$ cat config.mk
export PLATFORM = asap7
export DESIGN_NAME = sam_booth
export DESIGN_NICKNAME = d
export VERILOG_FILES = /design/src/rtl/sam_booth.sv
export SDC_FILE = /design/constraint.sdc
export NUM_CORES = 1
export LEC_CHECK = 0
export BUFFER_PORTS_ARGS = -buffer_cell BUFx4_ASAP7_75t_R
export CAP_MARGIN = 20
export CELL_PAD_IN_SITES_DETAIL_PLACEMENT = 0
export CELL_PAD_IN_SITES_GLOBAL_PLACEMENT = 1
export CORE_MARGIN = 2
export CORE_UTILIZATION = 48
export CORNER = TC
export DETAILED_ROUTE_END_ITERATION = 8
export PLACE_DENSITY = 0.9
export SLEW_MARGIN = 20
export SYNTH_ARGS = -nofsm -noshare
export SYNTH_HDL_FRONTEND = slang
export SYNTH_SLANG_ARGS = --single-unit
$ cat constraint.sdc
# times in ps, capacitances in fF
create_clock -name i_clk -period 560 [get_ports i_clk]
set_clock_uncertainty 15 [all_clocks]
set_input_delay 112 -clock i_clk [delete_from_list [all_inputs] [get_ports i_clk]]
set_output_delay 112 -clock i_clk [all_outputs]
set_load 3 [all_outputs]
$ cat src/rtl/sam_booth.sv
// Sequential N x N multiplier, unsigned or two's-complement per operation.
// Radix-2 Booth recoding over N+1 bits gives a fixed latency of N+1 cycles.
module sam_booth #(
  parameter int N = 8
) (
  input  logic           i_clk,
  input  logic           i_rst_n,
  input  logic           i_start,
  input  logic           i_signed,
  input  logic [N-1:0]   i_a,
  input  logic [N-1:0]   i_b,
  output logic [2*N-1:0] o_r,
  output logic           o_busy,
  output logic           o_done
);

  localparam int CW = $clog2(N + 2);

  typedef enum logic [1:0] {
    S_IDLE = 2'd0,
    S_RUN  = 2'd1,
    S_DONE = 2'd2
  } state_t;

  state_t          r_state;
  state_t          w_state_nxt;
  logic [N:0]      r_mcand;
  logic [N:0]      r_mplr;
  logic [N+1:0]    r_acc;
  logic            r_q;
  logic [CW-1:0]   r_cnt;
  logic [2*N-1:0]  r_r;
  logic            r_busy;
  logic            r_done;

  logic            w_accept;
  logic            w_last;
  logic            w_busy_nxt;
  logic            w_done_nxt;
  logic [N:0]      w_a_ext;
  logic [N:0]      w_b_ext;
  logic [N+1:0]    w_mcand_ext;
  logic [N+1:0]    w_acc_sum;
  logic [N+1:0]    w_acc_sh;
  logic [N:0]      w_mplr_sh;
  logic            w_q_sh;
  logic [2*N-1:0]  w_product;

  // State register
  always_ff @(posedge i_clk or negedge i_rst_n) begin
    if (!i_rst_n) begin
      r_state <= S_IDLE;
    end else begin
      r_state <= w_state_nxt;
    end
  end

  // Next-state logic
  always_comb begin
    w_state_nxt = r_state;
    case (r_state)
      S_IDLE: begin
        if (i_start) w_state_nxt = S_RUN;
        else         w_state_nxt = S_IDLE;
      end
      S_RUN: begin
        if (w_last) w_state_nxt = S_DONE;
        else        w_state_nxt = S_RUN;
      end
      S_DONE: begin
        if (i_start) w_state_nxt = S_RUN;
        else         w_state_nxt = S_IDLE;
      end
      default: w_state_nxt = S_IDLE;
    endcase
  end

  // Control decode; flags are computed one cycle ahead so they can be registered
  always_comb begin
    w_accept   = ((r_state == S_IDLE) || (r_state == S_DONE)) && i_start;
    w_last     = (r_cnt == CW'(N));
    w_busy_nxt = (w_state_nxt == S_RUN);
    w_done_nxt = (r_state == S_RUN) && w_last;
  end

  // Booth step: add/subtract on the upper half, then arithmetic shift right
  always_comb begin
    if (i_signed) begin
      w_a_ext = {i_a[N-1], i_a};
      w_b_ext = {i_b[N-1], i_b};
    end else begin
      w_a_ext = {1'b0, i_a};
      w_b_ext = {1'b0, i_b};
    end
    w_mcand_ext = {r_mcand[N], r_mcand};
    case ({r_mplr[0], r_q})
      2'b01:   w_acc_sum = r_acc + w_mcand_ext;
      2'b10:   w_acc_sum = r_acc - w_mcand_ext;
      default: w_acc_sum = r_acc;
    endcase
    w_acc_sh  = {w_acc_sum[N+1], w_acc_sum[N+1:1]};
    w_mplr_sh = {w_acc_sum[0], r_mplr[N:1]};
    w_q_sh    = r_mplr[0];
    w_product = {w_acc_sh[N-2:0], w_mplr_sh};
  end

  // Operand latch and iteration datapath
  always_ff @(posedge i_clk or negedge i_rst_n) begin
    if (!i_rst_n) begin
      r_mcand <= '0;
      r_mplr  <= '0;
      r_acc   <= '0;
      r_q     <= 1'b0;
      r_cnt   <= '0;
    end else if (w_accept) begin
      r_mcand <= w_a_ext;
      r_mplr  <= w_b_ext;
      r_acc   <= '0;
      r_q     <= 1'b0;
      r_cnt   <= '0;
    end else if (r_state == S_RUN) begin
      r_acc   <= w_acc_sh;
      r_mplr  <= w_mplr_sh;
      r_q     <= w_q_sh;
      r_cnt   <= r_cnt + CW'(1);
    end else begin
      r_acc   <= r_acc;
      r_mplr  <= r_mplr;
    end
  end

  // Registered outputs; R changes only on the final iteration
  always_ff @(posedge i_clk or negedge i_rst_n) begin
    if (!i_rst_n) begin
      r_r    <= '0;
      r_busy <= 1'b0;
      r_done <= 1'b0;
    end else begin
      r_busy <= w_busy_nxt;
      r_done <= w_done_nxt;
      if (w_done_nxt) r_r <= w_product;
      else            r_r <= r_r;
    end
  end

  assign o_r    = r_r;
  assign o_busy = r_busy;
  assign o_done = r_done;

endmodule

==> impl_results.md, run 1 <==
* Crit-path max FO at 10
* Core Region at 90.8 sq um
* CP Class: reg2reg
* Cts hold-fix bufs at 0
* Detailed-route wire length at 869 microns
* DRC at 0
* Die Footprint at 187 sq um
* Post-synth cell types at 38
* Diode count at 0
* First-pass GRT wire length at 1.44 mm
* DR iter-0 viols at 117
* Sequential area share after synthesis at 42.2%
* ANT nets after route at 0
* Gp weighted congestion at 0.559
* Worst-Skew Late Latency at 60 ps
* Worst setup EP type: flip-flop
* Worst-Margin Slew at 139 ps
* Post-Syn Instances at 313
* Final Slew Violations at 0
* Share of layout cells above drive strength 1 at 31.8%
* # port buffers at 37
* Mean Syn Cell Area at 0.144 sq um
* Post-CTS Setup Bufs at 0
* XOR/XNOR Fraction of Synth Area at 6.81%
* Compound-gate portion of the synthesized area at 27.0%
* MaxCap Viol Count at 0
* Setup Viol. Count Final at 0
* Largest net degree at the start of global routing at 51
* Worst R2R Start: r_mplr[0]
* Overall routing resource usage at 5.91%
* H-tree levels at 2
* Crit path time final at 434 ps
* Vias/cell at 6.72
* Root Driver: BUFx2
* Adder and majority gate portion of the synthesized area at 1.33%
* I/O Pins at 38
* Clock transition at the registers of the reported paths at 50 ps
* Die height at 13.7 microns
* Status: completed
* Routed len/inst at 1.88 microns
* Commonest cells after routing, fill and taps aside: DFFASRHQNx1, TIEHIx1, INVx1, AO21x1, BUFx4
* Syn-to-layout area delta at 17.3%
* Worst Path Required at 603 ps
* Fill cells at 524
* Fin crit share at 77.4%
* Max Clk Rate at 2310 MHz
* DR pass1 iterations at 4
* TritonCTS clock tree: built
* Crit path launch type: flip-flop
* Simple-Gate Fraction of Synth Area at 15.7%
* Final global-route overflow total at 0
* Hold WS at 43.9 ps
* Post-Syn Area at 45.0 sq um
* Synth Warn # at 1
* Resized Gates After CTS at 0
* Vias in the first global route at 2,922
* Final hold viol count at 0
* RSZ-0062 raised after global routing: false
* Relative slew slack at 56.7%
* Critical Path AT at 477 ps
* Largest family of logic cells by synthesized area: compound AO/OA/AOI/OAI gates
* CTS sink cnt at 50
* Standard-cell rows at 35
* TritonCTS Buffers at 5
* Clk buf depth at 2
* Synthesis-stage register bit count at 50
* Sum of negative setup slack at 0 ps
* HPWL Detailed at 657 microns
* Hold WC Path Type: in2async
* Nets at 413
* Vias at 3,111
* Worst Setup SP: r_mplr[0]
* Die X at 13.7 microns
* Initial core utilization at 49.5%
-- through the flow --
stage          std cells  utilization [%]  setup slack [ps]  area [sq um]
4_1_cts              463             58.1               128          52.8
2_1_floorplan        362                -               149          47.1
3_5_place_dp         455             57.0               137          51.8
5_1_grt              463             58.1               117          52.8
3_3_place_gp         455             57.0               141          51.8
6_report             463             58.1               126          52.8
-- registers in the layout (all words and copies together), names as in the netlist --
register,cells
r_cnt,4
o_r,16
r_acc,9
o_busy,1
r_q,1
o_done,1
r_mcand,9
r_mplr,9
-- final timing paths --
check	depth (start not counted)	end	slack [ps]
worst max-delay path	11	r_acc[7]	126
worst min-delay path	1	r_mplr[4]	44
worst max register to register	11	r_acc[7]	126
worst min register to register	2	o_r[8]	52
max in group asynchronous	1	r_acc[2]	441
min in group i_clk	2	o_r[8]	52
-- routing by layer --
layer | track usage [%] | wire (microns) | vias to the layer above
M1 | - | - | 1196
M2 | 13.4 | 330 | 1703
M4 | 1.94 | 81 | 32
M5 | 1.72 | 29 | 0
M6 | 0 | 0 | 0
M3 | 11.8 | 426 | 180
M7 | 0 | 0 | -
-- layout make-up --
| cell class | instances | area [sq um] | share of cell area (%) |
|---|---|---|---|
| multi-input combinational | 205 | 22.9 | 43.3 |
| sequential | 50 | 19.0 | 35.9 |
| timing repair buffer | 39 | 3.95 | 7.49 |
| tie | 50 | 2.19 | 4.15 |
| tap | 70 | 2.04 | 3.87 |
| inverter | 41 | 1.82 | 3.45 |
| clock buffer | 6 | 0.539 | 1.02 |
| clock inverter | 2 | 0.394 | 0.746 |
-- critical path, cell delays in order (launching register included) --
cell and delay [ps]:
DFFASRHQNx1 87, INVx3 25, AO21x1 25, XOR2x2 31
FAx1 30, INVx1 19, MAJx2 34, OA211x2 38
OA33x2 38, OA211x2 41, OA21x2 20, OR3x1 28
-- cell families (layout without fill, tap and decap cells) --
logic type / count (synthesis) / in the layout
compound gates: 106 / 106
flops: 50 / 50
simple gates: 76 / 76
buf+inv: 57 / 88
xor+xnor: 19 / 19
other cells: 1 / 50
fa+ha+maj: 4 / 4
-- cell usage after synthesis (all sizes together) --
cell       number  area, sq um
DFFASRHQN      50         19.0
INV            41         1.82
AO21           40         3.50
AND2           21         1.95
BUF            16         1.28
OA21           16         1.63
OR3            16         1.40
AO32           15         1.75
NAND2          11        0.962
NOR2           10        0.875
XNOR2          10         1.62
XOR2            9         1.44
AOI21           7        0.816
OAI21           6        0.700
AND4            5        0.510
AO31            5         1.17
AND3            4        0.350
OAI22           4        0.583
OR2             4        0.350
AO221           3        0.452
MAJ             3        0.394
OA211           3        0.350
NOR3            2        0.321
OA31            2        0.437
OA33            2        0.292
OR4             2        0.204
AND5            1        0.117
AO222           1        0.175
AO22            1        0.131
FA              1        0.204
OA222           1        0.175
TIEHI           1       0.0437
Power of run 1 is left out: the tool's default activity adds up to more than one toggle a clock period on the data nets, which glitch-free logic cannot reach.
==> run 2: changes to the inputs <==
--- a/config.mk
+++ b/config.mk
@@ -10,10 +10,10 @@
 export CELL_PAD_IN_SITES_DETAIL_PLACEMENT = 0
 export CELL_PAD_IN_SITES_GLOBAL_PLACEMENT = 1
 export CORE_MARGIN = 2
-export CORE_UTILIZATION = 48
+export CORE_UTILIZATION = 43
 export CORNER = TC
 export DETAILED_ROUTE_END_ITERATION = 8
-export PLACE_DENSITY = 0.9
+export PLACE_DENSITY = 0.86
 export SLEW_MARGIN = 20
 export SYNTH_ARGS = -nofsm -noshare
 export SYNTH_HDL_FRONTEND = slang
==> constraint.sdc (replaced) <==
# times in ps, capacitances in fF
create_clock -name i_clk -period 390 [get_ports i_clk]
set_clock_uncertainty 15 [all_clocks]
set_input_delay 78 -clock i_clk [delete_from_list [all_inputs] [get_ports i_clk]]
set_output_delay 78 -clock i_clk [all_outputs]
set_load 3 [all_outputs]
==> impl_results.md, run 2 (synthesis gave the netlist of run 1 again) <==
* Reg2Reg Setup Slack at 0.5 ps (-126 ps)
* Crit path time final at 390 ps (-44.0 ps)
* Die height at 14.2 microns (+4.0%)
* Routed len/inst at 1.80 microns (-4.0%)
* Gp weighted congestion at 0.554 (-0.81%)
* Crit-path most repeated cell: OA211x2
* Largest net degree at the start of global routing at 51 (unchanged)
* Overall routing resource usage at 5.43% (-0.49 points)
* Reg-to-Reg End: r_acc[7]
* Worst Path Required at 434 ps (-169 ps)
* Cts hold-fix bufs at 0 (unchanged)
* Detailed-route wire length at 885 microns (+1.8%)
* Worst Setup SP: r_mcand[0]
* Crit path launch type: flip-flop
* # port buffers at 37 (unchanged)
* Non-Filler Instances at 491 (+6.0%)
* Crit-path max FO at 5 (-5)
* Critical Path Sink: r_acc[7]
* CP Class: reg2reg
* CP Cell Sequence: AO21x1, XOR2x2, FAx1, INVx1, MAJx2, OA211x2, OA33x2, OA211x2, OA21x2, OR3x1
* Commonest cells after routing, fill and taps aside: DFFASRHQNx1, TIEHIx1, INVx1, AO21x1, BUFx4
* Initial core utilization at 44.3% (-5.2 points)
* DR iter-0 viols at 33 (-72%)
* DR pass1 iterations at 3 (-1)
* Final Slew Violations at 0 (unchanged)
* CP Depth at 10 (-1)
* Vias at 3,224 (+3.6%)
* Diode count at 0 (unchanged)
* Fin crit share at 99.9% (+22 points)
* Vias/cell at 6.57 (-2.3%)
* M3 WL at 438 microns (+2.8%)
* Clk buf depth at 2 (unchanged)
* TritonCTS Buffers at 5 (unchanged)
* Relative slew slack at 53.5% (-3.2 points)
* Syn-to-layout area delta at 22.6%
* I/O Pins at 38 (unchanged)
* Share of layout cells above drive strength 1 at 35.7% (+3.9 points)
* Worst R2R Start: r_mcand[0]
* DR WL M4 at 65 microns (-20%)
* Die X at 14.2 microns (+4.0%)
* Setup Viol. Count Final at 0 (unchanged)
* Worst setup EP type: flip-flop
* Largest register FFs at 16 (unchanged)
* RSZ-0062 raised after global routing: true
* CP max stage delay at 81 ps (-6 ps)
* Worst-Margin Slew at 149 ps (+10.2 ps)
* MaxCap Viol Count at 0 (unchanged)
* Vias in the first global route at 2,976 (+1.8%)
* Worst-Skew Late Latency at 60 ps (about the same)
* Clock transition at the registers of the reported paths at 45 ps (-4 ps)
* Die Footprint at 202 sq um (+8.2%)
* Register Area at 19.0 sq um (unchanged)
* First-pass GRT wire length at 1.43 mm (-0.90%)
* DRC at 0 (unchanged)
* Crit-path slowest cell: DFFASRHQNx1
* Worst r2r path cells at 10 (-1)
* Fill cells at 538 (+2.7%)
* Top delay family on crit path: compound AO/OA/AOI/OAI gates
* Root Driver: BUFx2
* Length of routed wiring on M2 at 335 microns (+1.5%)
* Hold WC Path Type: in2async
* Max Clk Rate at 2570 MHz (+11%)
* H-tree levels at 2 (unchanged)
* Multi-input gate area at 22.9 sq um (+0.26%)
* Final hold viol count at 0 (unchanged)
* TritonCTS clock tree: built
* CTS sink cnt at 50 (unchanged)
* Placed cells at 477 (+4.8%)
* Standard-cell rows at 37 (+5.7%)
* Post-layout util at 54.4% (-3.7 points)
* Critical Path AT at 434 ps (-43 ps)
* Status: completed
* ANT nets after route at 0 (unchanged)
* Final global-route overflow total at 0 (unchanged)
* HPWL Detailed at 669 microns (+1.7%)
* WP buf/inv at 1 (-1)
* Core Region at 101 sq um (+12%)
* Nets at 437 (+5.8%)
-- run 2: changes by cell type in the layout (fill, tap and decap cells not counted), sizes merged --
cell,before,now
BUF,45,69
-- run 2: worst min path at each step --
| stage | end | slack, ps |
|---|---|---|
| floorplan | o_busy | 42 |
| global placement | r_acc[0] | 52 |
| detailed placement | r_acc[0] | 52 |
| CTS | r_mcand[5] | 19 |
| global route | o_r[9] | 9 |
| finish | r_acc[2] | 12 |
-- run 2: layout make-up --
type,instances,area share (%)
inverter,41,3.31
tap,74,3.91
clock buffer,6,0.978
multi-input combinational,205,41.6
timing repair buffer,63,11.2
clock inverter,2,0.714
tie,50,3.97
sequential,50,34.4
-- run 2: timing repair --
action	CTS	global route
setup buffers	3	3
pin swaps	1	0
endpoints found under the setup margin	4	4
gates resized for setup	0	1
-- run 2: worst register-to-register path: stages, from the launching register on --
cell and delay (ps):
DFFASRHQNx1 81, AO21x1 31, XOR2x2 30, FAx1 28
INVx1 16, MAJx2 31, OA211x2 37, OA33x2 37
OA211x2 39, OA21x2 20, OR3x1 26
-- run 2: layer usage --
layer	share of wire, %	track usage (%)
M7	0	0
M6	0	0
M5	5.2	2.32
M4	7.3	1.33
M3	49	10.7
M2	38	12.1
-- run 2: per-stage QoR --
stage	cell area, sq um	hold WS [ps]	TNS [ps]	setup slack, ps
after CTS	54.8	19.1	-1.09	-1.09
after detailed placement	53.6	51.7	-3.98	-3.98
after floorplan	47.1	41.8	-31.3	-15.9
final	55.1	11.9	0	0.453
after global placement	53.6	51.7	0	1.59
after global routing	55.1	9.06	-44.4	-14.3
Power of run 2 is left out for the same reason.
==> run 3: changes to the inputs <==
--- a/config.mk
+++ b/config.mk
@@ -5,6 +5,7 @@
 export SDC_FILE = /design/constraint.sdc
 export NUM_CORES = 1
 export LEC_CHECK = 0
+export ABC_AREA = 1
 export BUFFER_PORTS_ARGS = -buffer_cell BUFx4_ASAP7_75t_R
 export CAP_MARGIN = 20
 export CELL_PAD_IN_SITES_DETAIL_PLACEMENT = 0
==> impl_results.md, run 3 <==
* H-tree levels at 2 (unchanged)
* Setup Viol. Count Final at 0 (unchanged)
* Diode count at 0 (unchanged)
* Post-Syn Instances at 365 (+17%)
* TritonCTS Buffers at 5 (unchanged)
* Synth Flop Type: DFFASRHQNx1
* Reg2Reg Setup Slack at 10 ps (+9 ps)
* Post-synth cell types at 28 (-26%)
* Crit-path max FO at 8 (+3)
* Worst Setup SP: r_mplr[0]
* Detailed-route wire length at 876 microns (-1.0%)
* Fin crit share at 97.5% (-2.3 points)
* Routed len/inst at 1.63 microns (-9.8%)
* Gp weighted congestion at 0.534 (-3.7%)
* CP max stage delay at 88 ps (+7 ps)
* Reg-to-Reg End: o_r[15]
* Worst setup EP type: flip-flop
* Vias at 3,260 (+1.1%)
* Post-Layout Inst Area at 57.1 sq um (+3.5%)
* Mean Syn Cell Area at 0.130 sq um (-9.2%)
* Placed Area at 55.5 sq um (+3.6%)
* Synth Warn # at 1 (unchanged)
* CP Class: reg2reg
* TritonCTS clock tree: built
* Clock transition at the registers of the reported paths at 51 ps (+5 ps)
* Commonest non-fill, non-tap cell in the layout: INVx1
* Crit-path most repeated cell: AOI21x1
* Clk buf depth at 2 (unchanged)
* HPWL Detailed at 713 microns (+6.7%)
* # port buffers at 37 (unchanged)
* CTS sink cnt at 50 (unchanged)
* Die Footprint at 211 sq um (+4.2%)
* Initial core utilization at 44.5% (+0.18 points)
* Die X at 14.5 microns (+2.1%)
* Synthesis-stage register bit count at 50 (unchanged)
* Root Driver: BUFx2
* Sequential area share after synthesis at 39.8% (-2.3 points)
* Nets at 483 (+11%)
* CP Cell Sequence: INVx4, NAND2x2, OAI21x1, AO21x1, AOI21x1, NOR2x1, NOR2x1, AOI21x1, XOR2x2, AOI21x1, AOI21x1
* DRC at 0 (unchanged)
* Relative slew slack at 61.4% (+7.9 points)
* Largest register FFs at 16 (unchanged)
* Status: completed
* First-pass GRT wire length at 1.47 mm (+2.9%)
* Cts hold-fix bufs at 0 (unchanged)
* Top-count cell post-synth: INVx1
* Final Slew Violations at 0 (unchanged)
* Worst Path Required at 415 ps (-19 ps)
* Standard-cell rows at 38 (+2.7%)
* Crit-path slowest cell: DFFASRHQNx1
* Ys async rst share at 100% (unchanged)
* Die height at 14.5 microns (+2.1%)
* Max Clk Rate at 2630 MHz (+2.4%)
* Worst-Margin Slew at 124 ps (-25.3 ps)
* Crit path launch type: flip-flop
* Share of layout cells above drive strength 1 at 21.2% (-15 points)
* Critical Path AT at 405 ps (-29 ps)
* DR pass1 iterations at 3 (unchanged)
* Syn-to-layout area delta at 19.9%
* Core Region at 107 sq um (+5.4%)
* Overall routing resource usage at 5.24% (-0.19 points)
* WP buf/inv at 1 (unchanged)
* Largest net degree at the start of global routing at 51 (unchanged)
* Vias in the first global route at 3,055 (+2.7%)
* Top cell type's share of synthesized area at 39.8% (-2.3 points)
* Final hold viol count at 0 (unchanged)
* Vias/cell at 6.05 (-7.9%)
* Commonest cells in the netlist: INVx1, DFFASRHQNx1, AO21x1, NOR2x1, NAND2x1
* Crit path time final at 380 ps (-9.11 ps)
* DR iter-0 viols at 74 (+120%)
* Area leader, netlist: DFFASRHQNx1
* Area contributors post-synth: DFFASRHQNx1, AOI21x1, AO21x1, NOR2x1, INVx1
* Non-Filler Instances at 539 (+9.8%)
* I/O Pins at 38 (unchanged)
* Critical Path Sink: o_r[15]
* Post-Syn Area at 47.6 sq um (+5.9%)
* ANT nets after route at 0 (unchanged)
* Hold WC Path Type: in2async
* Final global-route overflow total at 0 (unchanged)
* Worst r2r path cells at 11 (+1)
* Top delay family on crit path: compound AO/OA/AOI/OAI gates
* Worst-Skew Late Latency at 60 ps (about the same)
* Placed cells at 522 (+9.4%)
* Worst R2R Start: r_mplr[0]
* MaxCap Viol Count at 0 (unchanged)
* CP Depth at 11 (+1)
* Commonest cells after routing, fill and taps aside: INVx1, DFFASRHQNx1, TIEHIx1
[run 3: what timing repair did]
action                                  in CTS  in global routing
pin swaps                                    0                  2
gates resized for setup                      0                  1
cloned                                       0                  0
endpoints found under the setup margin       3                 10
setup buffers                                2                  7
[run 3: metrics by stage]
| stage | setup slack, ps | TNS, ps | hold WS (ps) | util, % |
|---|---|---|---|---|
| 5_1_grt | -2.59 | -4.52 | 12.4 | 53.4 |
| 2_1_floorplan | 22.8 | 0 | 41.8 | - |
| 3_5_place_dp | 2.22 | 0 | 52.7 | 51.9 |
| 4_1_cts | -1.80 | -1.80 | 18.0 | 52.8 |
| 6_report | 9.57 | 0 | 12.3 | 53.4 |
| 3_3_place_gp | 12.4 | 0 | 52.3 | 51.9 |
[run 3: how the worst min path moves through the flow]
stage,start,to,slack (ps),cells past startpoint
2_1_floorplan,i_rst_n,o_busy,42,0
3_3_place_gp,r_acc[3],r_acc[3],52,1
3_5_place_dp,r_acc[3],r_acc[3],53,1
4_1_cts,i_rst_n,o_r[2],18,1
5_1_grt,i_rst_n,o_r[2],12,1
6_report,i_rst_n,o_r[3],12,1
[run 3: per-layer routing]
metal	up-vias	routed length, microns	GRT usage, %
M4	22	64	1.47
M2	1785	366	12.8
M6	0	0	0
M3	123	420	10.0
M7	-	0	0
M5	0	25	1.29
M1	1330	-	-
[run 3: area by class of cell]
class                      instances  area [sq um]
timing repair buffer              55          5.35
tap                               76          2.22
tie                               50          2.19
clock inverter                     2         0.190
clock buffer                       6         0.569
sequential                        50          19.0
fill                             582          49.8
inverter                          69          3.08
multi-input combinational        231          24.6
[run 3: logic make-up after synthesis]
family,count (synthesis),synth area share (%)
XOR/XNOR,11,3.71
flip-flops,50,39.8
AND/OR/NAND/NOR,114,23.1
other,1,0.0919
buffers and inverters,83,8.64
AO/OA/AOI/OAI,105,24.3
adder cells (fa/ha/maj),1,0.429
Power of run 3 is left out for the same reason.
